===== src/rtl/dmem_port_arbiter.sv =====
// Single-port dmem arbiter between the load unit and the store-buffer retire head.
// Define DMEM_ARB_STARVE_EN to compile in the store aging counter.
module dmem_port_arbiter #(
  parameter int unsigned ADDR_LEN   = 32,
  parameter int unsigned DATA_LEN   = 32,
  parameter int unsigned LD_LAT     = 2,
  parameter int unsigned STARVE_LIM = 4
) (
  input  logic                clk,
  input  logic                reset,
  input  logic                prmiss,
  input  logic                ld_req,
  input  logic [ADDR_LEN-1:0] ld_addr,
  output logic                ld_ack,
  output logic                ld_valid,
  output logic [DATA_LEN-1:0] ld_data,
  input  logic                st_pend,
  input  logic                sb_full,
  output logic                memoccupy_ld,
  input  logic                stretire,
  input  logic [ADDR_LEN-1:0] retaddr,
  input  logic [DATA_LEN-1:0] retdata,
  output logic [ADDR_LEN-1:0] dmem_addr,
  output logic [DATA_LEN-1:0] dmem_wdata,
  output logic                dmem_we,
  input  logic [DATA_LEN-1:0] dmem_rdata
);

  logic              st_prio;
  logic [LD_LAT-1:0] ifl;

`ifdef DMEM_ARB_STARVE_EN
  localparam logic [3:0] LIM = 4'(STARVE_LIM);

  logic [3:0] starve_cnt;

  assign st_prio = st_pend & (sb_full | (starve_cnt == LIM));

  // Counts cycles a ready store loses the port to a load; a retire resets it.
  always_ff @(posedge clk) begin
    if (!reset || stretire) begin
      starve_cnt <= '0;
    end else if (st_pend && ld_ack && (starve_cnt != LIM)) begin
      starve_cnt <= starve_cnt + 4'd1;
    end
  end
`else
  assign st_prio = st_pend & sb_full;
`endif

  assign ld_ack       = reset & ld_req & ~prmiss & ~st_prio;
  assign memoccupy_ld = ld_ack;

  assign dmem_addr  = ld_ack ? ld_addr : retaddr;
  assign dmem_we    = stretire & ~ld_ack & reset;
  assign dmem_wdata = retdata;

  // A mispredict squashes everything in flight; the return in that cycle still shows.
  generate
    if (LD_LAT == 1) begin : g_ifl_one
      always_ff @(posedge clk) begin
        if (!reset || prmiss) begin
          ifl <= '0;
        end else begin
          ifl <= ld_ack;
        end
      end
    end else begin : g_ifl_many
      always_ff @(posedge clk) begin
        if (!reset || prmiss) begin
          ifl <= '0;
        end else begin
          ifl <= {ifl[LD_LAT-2:0], ld_ack};
        end
      end
    end
  endgenerate

  assign ld_valid = ifl[LD_LAT-1] & reset;
  assign ld_data  = dmem_rdata;

endmodule


===== config.mk =====
export PLATFORM = asap7
export DESIGN_NAME = dmem_port_arbiter
export DESIGN_NICKNAME = d
export VERILOG_FILES = /design/src/rtl/dmem_port_arbiter.sv
export SDC_FILE = /design/constraint.sdc
export NUM_CORES = 1
export LEC_CHECK = 0
export BUFFER_PORTS_ARGS = -buffer_cell BUFx2_ASAP7_75t_R
export CAP_MARGIN = 20
export CORE_MARGIN = 1.5
export CORE_UTILIZATION = 27
export CORNER = WC
export CTS_BUF_LIST = BUFx8_ASAP7_75t_R BUFx16f_ASAP7_75t_R
export CTS_CLUSTER_SIZE = 40
export DETAILED_ROUTE_END_ITERATION = 6
export GPL_ROUTABILITY_DRIVEN = 0
export GPL_TIMING_DRIVEN = 0
export PLACE_DENSITY = 0.83
export SETUP_SLACK_MARGIN = 50.0
export SLEW_MARGIN = 20
export SYNTH_ARGS = -nofsm -noshare
export SYNTH_HDL_FRONTEND = slang
export SYNTH_SLANG_ARGS = --single-unit

===== constraint.sdc =====
# times in ps, capacitances in fF
create_clock -name clk -period 398 [get_ports clk]
set_input_delay 79.6 -clock clk [delete_from_list [all_inputs] [get_ports clk]]
set_output_delay 79.6 -clock clk [all_outputs]
set_load 0.5 [all_outputs]

Word-level counts from Yosys, hierarchy flattened:

Index checks and enable logic that the tools add are counted.

* add/subtract/negate cells: 0
* $mul: 0
* divide/modulo/power cells: 0
* order comparisons: 0
* equal/unequal tests: 0
* shifts and indexed selects: 0
* multiplexer cells: 1
* bitwise gates (word level): 10
* reduce and logical (&&, ||, !) cells: 2

Operator list (number)
* 32-bit two-way mux: 1
* 1-bit bitwise AND: 7
* 1-bit NOT: 3
* 1-bit zero test: 1
* 1-bit logical OR: 1

* register bits after elaboration: 2
* bits in latches: 0
* RAM bits: 0
* bits in read-only memories: 0
* input bits: 135
* word-level logic and storage cells: 14
* memories: 0

Depth between registers and ports, before layout:

Gate-level depths: netlist of run 1.

* word-level depth: 6
* mapped depth: 5
* depth with buffers taken out: 3

Worst setup path before layout of run 1:

OpenSTA, ideal clock, no wires.

* path kind: input to output
* from: in st_pend
* to: out memoccupy_ld
* arrival: 280.5 ps
* required time: 318.4 ps
* path slack: 37.9 ps
* stages on the path: 5
* cell sequence: AND2x2 -> OR4x2 -> BUFx6f -> INVx1 -> BUFx2

* word-level cells in the longest chain between the ends: 3

RTL lines
* from (decl): line 17 `input logic st_pend,`
* 1-bit bitwise AND: line 48 `assign st_prio = st_pend & sb_full;`
* 1-bit NOT: line 51 `assign ld_ack = reset & ld_req & ~prmiss & ~st_prio;`
* 1-bit bitwise AND: line 51
* to (decl): line 19 `output logic memoccupy_ld,`

Every way passes these cells.

Worst setup path after layout of run 1:

* from: in st_pend
* to: out dmem_addr[5]

* word-level cells in the longest chain between the ends: 4

RTL lines
* 1-bit bitwise AND: line 48
* 1-bit NOT: line 51
* 1-bit bitwise AND: line 51
* 32-bit two-way mux: line 54 `assign dmem_addr = ld_ack ? ld_addr : retaddr;`
* to (decl): line 23 `output logic [ADDR_LEN-1:0] dmem_addr,`

Every way passes these cells.

==> results.json, run 1 <==
{
  "outcome": "complete, but fails checks",
  "violations_in_the_final_reports": "setup timing",
  "setup_repair_after_global_routing_missed_its_margin": "yes",
  "post_route_design_area_sq_um": 30.0,
  "grt.total_usage_pct": 9.16,
  "grt_pass1_wl_mm": 1.25,
  "finalHoldViolCount": 0,
  "cellLeakagePower_uw": 0.386,
  "final_layout_size_suffix_gt1_share_pct": 86.3,
  "largestRegisters": "ifl (2)",
  "timing.final.setup_violations": 32,
  "worstHoldPathType": "register to register",
  "number_of_levels_the_h_tree_was_split_into": 1,
  "drt_drc_violations_left": 0,
  "route.final.wire_length_um": 837,
  "netlist-cell-type-count": 12,
  "detail_route.first_pass.iterations": 2,
  "clkLatencyLatePin_ps": 56,
  "synth_xor_area_share_pct": 0,
  "die_h_um": 10.3,
  "maxSlewViolCount": 0,
  "clock_tree_from_tritoncts": "built",
  "path_class": "input port to output port",
  "detail_route.vias_per_cell": 5.96,
  "synthesis.area_sq_um": 14.4,
  "overflow": 0,
  "cts_made_buffers": 3,
  "grt_start_max_net_pins": 11,
  "clk_pin_slew_worst_setup_hold_paths_ps": 12,
  "cp_data_arrival_time_ps": 328,
  "syn_avg_cell_area_sq_um": 0.0911,
  "fp.dieW_um": 10.3,
  "post_cts_hold_buffer_count": 0,
  "core_region_area_sq_um": 50.8,
  "r2r_setup_slk_ps": 256,
  "drt_first_iter_violations": 24,
  "route.m4.wl_um": 169,
  "cell_rows": 26,
  "max-clock-path-buffers": 2,
  "synth-compound-area-share_pct": 22.3,
  "route.m3.wl_um": 296,
  "registers.top_by_ff_count": "ifl",
  "routed_wirelength_normalized_by_instance_count_um": 2.16,
  "hpwl_um": 765,
  "worst_ep_required_time_ps": 318,
  "areaGrowthSynthToFinish_pct": 109,
  "drv.max_cap_violation_count": 0,
  "num_io_pins": 235,
  "start_util_pct": 28.3,
  "clock_skew_ps": 0.378,
  "final.min_clock_period_ps": 407,
  "clk_root_buffer_cell": "BUFx8_ASAP7_75t_R",
  "fillCellCount": 300,
  "synthesis.yosys.warnings": 1,
  "die-area_sq_um": 106,
  "worst_pin_slew_ps": 57.6,
  "power.total_uw": 80.3,
  "largest_reg_flops": 2,
  "detail_route.wirelength.m2_um": 263,
  "power.ir.vdd_worst_v": 0.000638,
  "timing.max_slew.rel_slack_pct": 82.0,
  "synth.net_count": 293,
  "io_buffers": 170,
  "antenna_diode_count": 0,
  "crit_fanout": 10,
  "postLayoutSetupSlackWorst_ps": -9.28,
  "dpl-instance-area_sq_um": 28.3,
  "final.period_utilization_pct": 102,
  "ant_nets": 0,
  "synth_cells": 158,
  "main_combinational_cell_family_by_area_after_synthesis": "buffers and inverters",
  "seq_area_frac_synth_pct": 4.05,
  "ys_ff_latch": 2,
  "cellPowerDensity_nw_per_um2": 2670,
  "start_kind": "input port",
  "layout.nets": 472,
  "first_global_vias": 2311,
  "synth_adder_area_share_pct": 0,
  "achievable-frequency_mhz": 2460,
  "endpoint_kind": "output port",
  "cts.sink_count": 2,
  "post-place-ws_ps": -31.0,
  "yosys.area_share.simple_pct": 29.8,
  "vias": 2308
}
## per-stage QoR
step | utilization [%] | std cells | TNS [ps] | hold WS [ps]
finish | 59.1 | 387 | -198 | 85.3
CTS | 58.8 | 387 | -143 | 85.7
floorplan | - | 158 | 0 | 82.4
global route | 59.1 | 387 | -334 | 86.6
global placement | 55.7 | 380 | -832 | 84.7
detailed placement | 55.7 | 380 | -836 | 84.3
## synth_stat cells
cell / n / area share, %
NOR2x1_ASAP7_75t_R: 1 / 0.61
BUFx6f_ASAP7_75t_R: 3 / 3.0
AO21x1_ASAP7_75t_R: 4 / 2.4
BUFx2_ASAP7_75t_R: 77 / 39
DFFHQNx1_ASAP7_75t_R: 2 / 4.1
OR4x2_ASAP7_75t_R: 1 / 0.81
NAND2x1_ASAP7_75t_R: 1 / 0.61
AND2x2_ASAP7_75t_R: 1 / 0.61
AO21x2_ASAP7_75t_R: 28 / 20
AND3x1_ASAP7_75t_R: 2 / 1.2
AND5x1_ASAP7_75t_R: 32 / 26
INVx1_ASAP7_75t_R: 6 / 1.8
## worst paths after layout
| check | start | depth (start not counted) | end |
|---|---|---|---|
| hold / removal | ifl[0] | 2 | ifl[1] |
| hold reg to reg | ifl[0] | 2 | ifl[1] |
| setup reg to reg | ifl[0] | 2 | ifl[1] |
| setup / recovery | st_pend | 6 | dmem_addr[5] |
## kinds of logic (layout without fill, tap and decap cells)
group                  count (synthesis)  after routing
flip-flops                             2              2
AND/OR/NAND/NOR                       38             38
buffers and inverters                 86            263
AO/OA/AOI/OAI                         32             32
## worst max-delay path, cell delays in order
cell and delay, ps:
BUFx12f_ASAP7_75t_R 20, AND2x4_ASAP7_75t_R 26, OR4x2_ASAP7_75t_R 90, BUFx6f_ASAP7_75t_R 44
AO21x2_ASAP7_75t_R 38, BUFx3_ASAP7_75t_R 27
## layout make-up
type	instances	area [sq um]	share of cell area, %
Inverter	6	0.306	1.02
Sequential cell	2	0.583	1.94
Clock buffer	3	0.525	1.75
Multi-Input combinational cell	70	7.55	25.1
Tap cell	52	1.52	5.05
Buffer	80	6.07	20.2
Timing Repair Buffer	174	13.5	44.9
## where the power goes
group / internal (uW) / switching, uW / total (uW)
Clock: 19.8 / 3.10 / 22.9
Sequential: 4.88 / 0.0343 / 4.92
Combinational: 35.8 / 16.3 / 52.5
Total: 60.5 / 19.4 / 80.3
## timing repair
action                                  CTS  global route
gates cloned                              1             0
endpoints found under the setup margin   35            35
setup buffers                             3             0
gates resized for setup                  37             8
pin swaps                                 1             0
endpoints found under the hold margin     0             0
## placed cells by master, fill, tap and decap left out, drive strengths merged
| cell type | Yosys | layout |
|---|---|---|
| BUF | 80 | 257 |
| AND5 | 32 | 32 |
| AO21 | 32 | 32 |
| INV | 6 | 6 |
| AND3 | 2 | 2 |
| DFFHQN | 2 | 2 |
| AND2 | 1 | 1 |
| OR4 | 1 | 1 |
| NAND2 | 1 | 1 |
| NOR2 | 1 | 1 |
## per-layer routing
layer	up-vias	track usage (%)	share of wire, %
M7	-	0	0
M3	298	14.3	35
M2	1025	16.0	31
M4	111	8.82	20
M6	0	0	0
M1	874	-	-
M5	0	7.04	13
Note: power is estimated with default switching activity, not from simulation.
==> inputs of run 2 (changes only) <==
--- a/config.mk
+++ b/config.mk
@@ -5,17 +5,16 @@
 export SDC_FILE = /design/constraint.sdc
 export NUM_CORES = 1
 export LEC_CHECK = 0
-export BUFFER_PORTS_ARGS = -buffer_cell BUFx2_ASAP7_75t_R
 export CAP_MARGIN = 20
 export CORE_MARGIN = 1.5
-export CORE_UTILIZATION = 27
+export CORE_UTILIZATION = 35
 export CORNER = WC
 export CTS_BUF_LIST = BUFx8_ASAP7_75t_R BUFx16f_ASAP7_75t_R
 export CTS_CLUSTER_SIZE = 40
 export DETAILED_ROUTE_END_ITERATION = 6
+export DONT_BUFFER_PORTS = 1
 export GPL_ROUTABILITY_DRIVEN = 0
 export GPL_TIMING_DRIVEN = 0
-export PLACE_DENSITY = 0.83
 export SETUP_SLACK_MARGIN = 50.0
 export SLEW_MARGIN = 20
 export SYNTH_ARGS = -nofsm -noshare
==> run 2 against run 1 <==
The run now ends clean. First-iteration DRC count is 92% lower. Via count is 30% lower. Clock power hardly changed. Sequential cell count stayed put. Final cell count is 46% lower. Non-clock buffer count is 172 lower. Cell area is 45% lower. Sequential power hardly changed.
==> results.json, run 2 (same netlist as run 1, synthesis figures left out) <==
{
  "crit_fanout": 10,
  "p_switching_uw": 13.1,
  "drt_drc_violations_left": 0,
  "max-clock-path-buffers": 2,
  "cts.sink_count": 2,
  "route.final.wire_length_um": 714,
  "crit_path_top_delay_cell": "OR4x2_ASAP7_75t_R",
  "fillCellCount": 225,
  "final.min_clock_period_ps": 350,
  "layout_common_cells": "BUFx2_ASAP7_75t_R (78), AND5x1_ASAP7_75t_R (32), AO21x2_ASAP7_75t_R (28)",
  "timing.critical_path.slowest_cell_delay_ps": 82,
  "sw_frac_of_total_pct": 24.6,
  "cellPowerDensity_nw_per_um2": 3240,
  "final_layout_size_suffix_gt1_share_pct": 71.2,
  "layout_commonest_cell": "BUFx2_ASAP7_75t_R",
  "cell_rows": 23,
  "route.m4.wl_um": 143,
  "worst_r2r_endpoint": "ifl[1]",
  "power.total_uw": 53.2,
  "timing.final.setup_violations": 0,
  "p_clk_share_pct": 43.2,
  "clk_pin_slew_worst_setup_hold_paths_ps": 12,
  "routed_wirelength_normalized_by_instance_count_um": 3.42,
  "registers.top_by_ff_count": "ifl",
  "worstHoldEndpoint": "ifl[1]",
  "grt.total_usage_pct": 8.76,
  "cellLeakagePower_uw": 0.191,
  "critical_path.cell_chain": "AND2x2 -> OR4x2 -> BUFx6f -> INVx2 -> BUFx2",
  "power.ir.vdd_worst_v": 0.000905,
  "detail_route.vias_per_cell": 7.68,
  "cp_data_arrival_time_ps": 271,
  "endpoint_kind": "output port",
  "internal_power_contribution_uw": 39.9,
  "dpl-instance-area_sq_um": 15.7,
  "setup_repair_after_global_routing_missed_its_margin": "yes",
  "clock_skew_ps": 0.437,
  "start_util_pct": 36.4,
  "die_h_um": 9.41,
  "timing.rr.start": "ifl[0]",
  "areaGrowthSynthToFinish_pct": 14.2,
  "number_of_levels_the_h_tree_was_split_into": 1,
  "layout.nets": 300,
  "detail_route.first_pass.iterations": 3,
  "final.period_utilization_pct": 88.0,
  "vias": 1606,
  "die-area_sq_um": 88.6,
  "num_io_pins": 235,
  "share_comb_of_total_power_pct": 47.5,
  "setup_tns_ps": 0,
  "outcome": "completed",
  "maxSlewViolCount": 0,
  "achievable-frequency_mhz": 2850,
  "overflow": 0,
  "core_region_area_sq_um": 39.6,
  "r2r_setup_slk_ps": 256,
  "path_class": "input port to output port",
  "fp.dieW_um": 9.41,
  "largest_reg_flops": 2,
  "io_buffers": 0,
  "clkLatencyLatePin_ps": 56,
  "worst-r2r-cell-count": 2,
  "whs_path_depth": 2,
  "cts_made_buffers": 3,
  "start_kind": "input port",
  "worst_ep_required_time_ps": 318,
  "first_global_vias": 1719,
  "route.m3.wl_um": 250,
  "largestRegisters": "ifl (2)",
  "drv.max_cap_violation_count": 0,
  "path_buf_inv": 3,
  "worst_pin_slew_ps": 60.7,
  "power.share.sequential_pct": 9.3,
  "finalHoldViolCount": 0,
  "timing.critical_path.max_delay_family": "simple AND/OR/NAND/NOR gates",
  "timing.max_slew.rel_slack_pct": 81.0,
  "post_cts_hold_buffer_count": 0,
  "ant_nets": 0,
  "detail_route.wirelength.m2_um": 198,
  "hold_wc_startpoint": "reset",
  "grt_pass1_wl_um": 971,
  "clk_root_buffer_cell": "BUFx8_ASAP7_75t_R",
  "drt_first_iter_violations": 2,
  "worstHoldPathType": "input port to register",
  "clock_tree_from_tritoncts": "built",
  "antenna_diode_count": 0,
  "post_route_design_area_sq_um": 16.4,
  "grt_start_max_net_pins": 11,
  "hpwl_um": 655
}
## run 2: cell count changes in the layout (fill, tap and decap cells not counted), sizes merged
| cell | change |
|---|---|
| BUF | -172 |
## run 2: what timing repair did
action                                 4_1_cts  5_1_grt
setup buffers                                2        0
resized for setup                            0        1
setup endpoints to repair                   29       34
pin swaps                                    1        1
endpoints found under the hold margin        0        0
## run 2: cell type report
| class | instances | area (sq um) | share of cell area [%] |
|---|---|---|---|
| multi-input combinational | 70 | 7.49 | 45.6 |
| buffer | 80 | 6.07 | 36.9 |
| tap | 46 | 1.34 | 8.16 |
| sequential | 2 | 0.583 | 3.55 |
| clock buffer | 3 | 0.525 | 3.19 |
| inverter | 6 | 0.277 | 1.69 |
| timing repair buffer | 2 | 0.146 | 0.887 |
## run 2: power by group through the flow
stage | Sequential, uW | Combinational (uW) | Clock [uW]
5_1_grt | 4.92 | 26.8 | 23.9
4_1_cts | 4.93 | 25.7 | 23.2
2_1_floorplan | 5.02 | 22.3 | 0
3_3_place_gp | 5.03 | 25.5 | 0
6_report | 4.93 | 25.3 | 23.0
3_5_place_dp | 5.03 | 25.6 | 0
## run 2: how the worst max path moves through the flow
stage                     startpoint      endpoint  slack, ps  depth (start not counted)
after floorplan              st_pend  memoccupy_ld         51                          5
final                        st_pend  memoccupy_ld         48                          5
after CTS                    st_pend  memoccupy_ld         39                          5
after global placement       st_pend  memoccupy_ld         36                          5
after global routing         st_pend  memoccupy_ld         40                          5
after detailed placement     st_pend  memoccupy_ld         36                          5
## run 2: layer usage
layer,track usage (%),part of all wire (%),up-vias
M1,-,-,530
M2,14.3,28,667
M3,14.1,35,275
M4,7.86,20,134
M5,7.91,17,0
M6,0,0,0
M7,0,0,-
## run 2: through the flow
step / std cells / utilization [%] / worst slack [ps] / hold slack [ps]
2_1_floorplan: 158 / - / 50.7 / 82.4
5_1_grt: 209 / 41.5 / 40.2 / 70.9
4_1_cts: 209 / 41.5 / 38.8 / 68.4
3_5_place_dp: 204 / 39.8 / 35.5 / 85.3
6_report: 209 / 41.5 / 47.6 / 69.7
3_3_place_gp: 204 / 39.8 / 36.0 / 85.5
## run 2: worst register-to-register path, stage delays in order, from the launching register on
cell,delay [ps]
DFFHQNx1_ASAP7_75t_R,70
INVx1_ASAP7_75t_R,18
AND3x1_ASAP7_75t_R,35
==> inputs of run 3 (changes only) <==
--- a/config.mk
+++ b/config.mk
@@ -6,6 +6,7 @@
 export NUM_CORES = 1
 export LEC_CHECK = 0
 export CAP_MARGIN = 20
+export CORE_ASPECT_RATIO = 0.75
 export CORE_MARGIN = 1.5
 export CORE_UTILIZATION = 35
 export CORNER = WC
@@ -15,6 +16,7 @@
 export DONT_BUFFER_PORTS = 1
 export GPL_ROUTABILITY_DRIVEN = 0
 export GPL_TIMING_DRIVEN = 0
+export REMOVE_ABC_BUFFERS = 1
 export SETUP_SLACK_MARGIN = 50.0
 export SLEW_MARGIN = 20
 export SYNTH_ARGS = -nofsm -noshare
==> constraint.sdc (replaced) <==
# times in ps, capacitances in fF
create_clock -name clk -period 300 [get_ports clk]
set_input_delay 60 -clock clk [delete_from_list [all_inputs] [get_ports clk]]
set_output_delay 60 -clock clk [all_outputs]
set_load 0.5 [all_outputs]
==> run 3 against run 2 <==
Via count fell by 12%. Register-to-register slack got worse by 97 ps. Sequential cell count did not move. Hold slack got worse by 48 ps. Critical path depth fell by 2. Sequential share of layout area rose by 0.98 points. Global-route usage rose by 5.2 points. First-iteration DRC count rose to 16 times the previous value. Clock power rose by 31%. Largest cell class unchanged.
==> results.json, run 3 (same netlist as run 1, synthesis figures left out) <==
{
  "power.total_uw": 57.7,
  "dpl-instance-area_sq_um": 9.78,
  "cellLeakagePower_uw": 0.133,
  "io_buffers": 0,
  "place.detailed.instances": 120,
  "route.final.wire_length_mm": 1.10,
  "grt.total_usage_pct": 13.9,
  "die-area_sq_um": 89.0,
  "hold_wc_startpoint": "reset",
  "ant_nets": 0,
  "fp.dieW_um": 10.4,
  "drv.max_cap_violation_count": 0,
  "detail_route.vias_per_cell": 10.7,
  "drt_first_iter_violations": 31,
  "clk_pin_slew_worst_setup_hold_paths_ps": 12,
  "layout_common_cells": "AO21x2_ASAP7_75t_R (28), AND5x1_ASAP7_75t_R (24), AND5x2_ASAP7_75t_R (8)",
  "worst-r2r-cell-count": 2,
  "final.period_utilization_pct": 96.7,
  "cp_data_arrival_time_ps": 230,
  "worst_ep_required_time_ps": 240,
  "largestRegisters": "ifl (2)",
  "num_io_pins": 235,
  "final_layout_size_suffix_gt1_share_pct": 57.6,
  "crit_fanout": 35,
  "power.ir.vdd_worst_v": 0.00145,
  "start_kind": "input port",
  "overflow": 0,
  "final.min_clock_period_ps": 290,
  "finalHoldViolCount": 0,
  "timing.max_slew.rel_slack_pct": 61.4,
  "worst_pin_slew_ps": 123,
  "clk_root_buffer_cell": "BUFx8_ASAP7_75t_R",
  "cell_rows": 20,
  "registers.top_by_ff_count": "ifl",
  "start_util_pct": 36.3,
  "number_of_levels_the_h_tree_was_split_into": 1,
  "route.m4.wl_um": 372,
  "layout.nets": 229,
  "maxSlewViolCount": 0,
  "achievable-frequency_mhz": 3450,
  "clock_skew_ps": 0.350,
  "hpwl_um": 917,
  "layout_commonest_cell": "AO21x2_ASAP7_75t_R",
  "whs_path_depth": 1,
  "areaGrowthSynthToFinish_pct": -10.4,
  "timing.rr.start": "ifl[0]",
  "outcome": "completed",
  "route.m3.wl_um": 184,
  "r2r_setup_slk_ps": 159,
  "clock_tree_from_tritoncts": "built",
  "timing.final.setup_violations": 0,
  "first_global_vias": 1259,
  "setup_repair_after_global_routing_missed_its_margin": "yes",
  "routed_wirelength_normalized_by_instance_count_um": 8.31,
  "worst_r2r_endpoint": "ifl[1]",
  "max-clock-path-buffers": 2,
  "die_h_um": 8.55,
  "worstHoldEndpoint": "ifl[1]",
  "clkLatencyLatePin_ps": 56,
  "largest_reg_flops": 2,
  "cellPowerDensity_nw_per_um2": 4470,
  "endpoint_kind": "output port",
  "cts.sink_count": 2,
  "grt_start_max_net_pins": 36,
  "post_route_design_area_sq_um": 12.9,
  "grt_pass1_wl_mm": 1.34,
  "antenna_diode_count": 0,
  "path_class": "input port to output port",
  "instances_no_fill": 132,
  "cts_made_buffers": 3,
  "post_cts_hold_buffer_count": 0,
  "drt_drc_violations_left": 0,
  "worstHoldPathType": "input port to register",
  "detail_route.wirelength.m2_um": 189,
  "vias": 1410,
  "detail_route.first_pass.iterations": 4,
  "core_region_area_sq_um": 39.7
}
## run 3: cell types whose count changed in the layout (fill, tap and decap cells not counted), sizes merged
cell	before	now
BUF	85	8
OR4	1	7
## run 3: critical path, cell delays in order
cell and delay [ps]:
INVx4_ASAP7_75t_R 20, OR4x2_ASAP7_75t_R 93, AO21x2_ASAP7_75t_R 47
## run 3: repair_timing
item	CTS	global route
endpoints found under the hold margin	0	0
gates resized for setup	19	3
gates cloned	7	0
setup buffers	1	1
pin swaps	14	3
setup endpoints to repair	35	35
## run 3: worst max-delay path by stage
| stage | from | end | depth (start not counted) |
|---|---|---|---|
| floorplan | prmiss | dmem_addr[10] | 3 |
| global placement | prmiss | dmem_addr[26] | 3 |
| detailed placement | st_pend | dmem_addr[9] | 3 |
| CTS | st_pend | dmem_addr[7] | 3 |
| global route | st_pend | dmem_addr[7] | 3 |
| finish | reset | dmem_addr[7] | 3 |
## run 3: power breakdown
| group | internal, uW | leakage [uW] | total [uW] | switching (uW) |
|---|---|---|---|---|
| combinational | 11.7 | 0.117 | 21.0 | 9.19 |
| sequential | 6.48 | 0.00520 | 6.53 | 0.0475 |
| clock | 26.3 | 0.00990 | 30.1 | 3.84 |
| total | 44.5 | 0.133 | 57.7 | 13.1 |
## run 3: layer usage
metal  global-route usage [%]  part of all wire, %  vias up
M4                       25.8                   34      133
M2                       13.2                   17      615
M7                          0                0.091        -
M3                       10.4                   17      212
M5                       21.4                   26       36
M1                          -                    -      406
M6                       7.71                  5.7        8
## run 3: stage by stage
stage / hold slack (ps) / TNS, ps / setup WS (ps) / utilization [%]
finish: 21.4 / 0 / 9.95 / 32.5
global route: 15.8 / 0 / 10.1 / 32.5
CTS: 8.21 / 0 / 11.9 / 31.8
detailed placement: 67.7 / -1738 / -52.6 / 24.7
global placement: 68.2 / -2588 / -79.4 / 24.0
floorplan: 64.9 / -1401 / -42.9 / -
## run 3: layout make-up
| class | instances | area [sq um] |
|---|---|---|
| clock buffer | 3 | 0.525 |
| fill | 172 | 26.8 |
| inverter | 6 | 0.350 |
| multi-input combinational | 76 | 9.67 |
| sequential | 2 | 0.583 |
| tap | 40 | 1.17 |
| timing repair buffer | 5 | 0.598 |
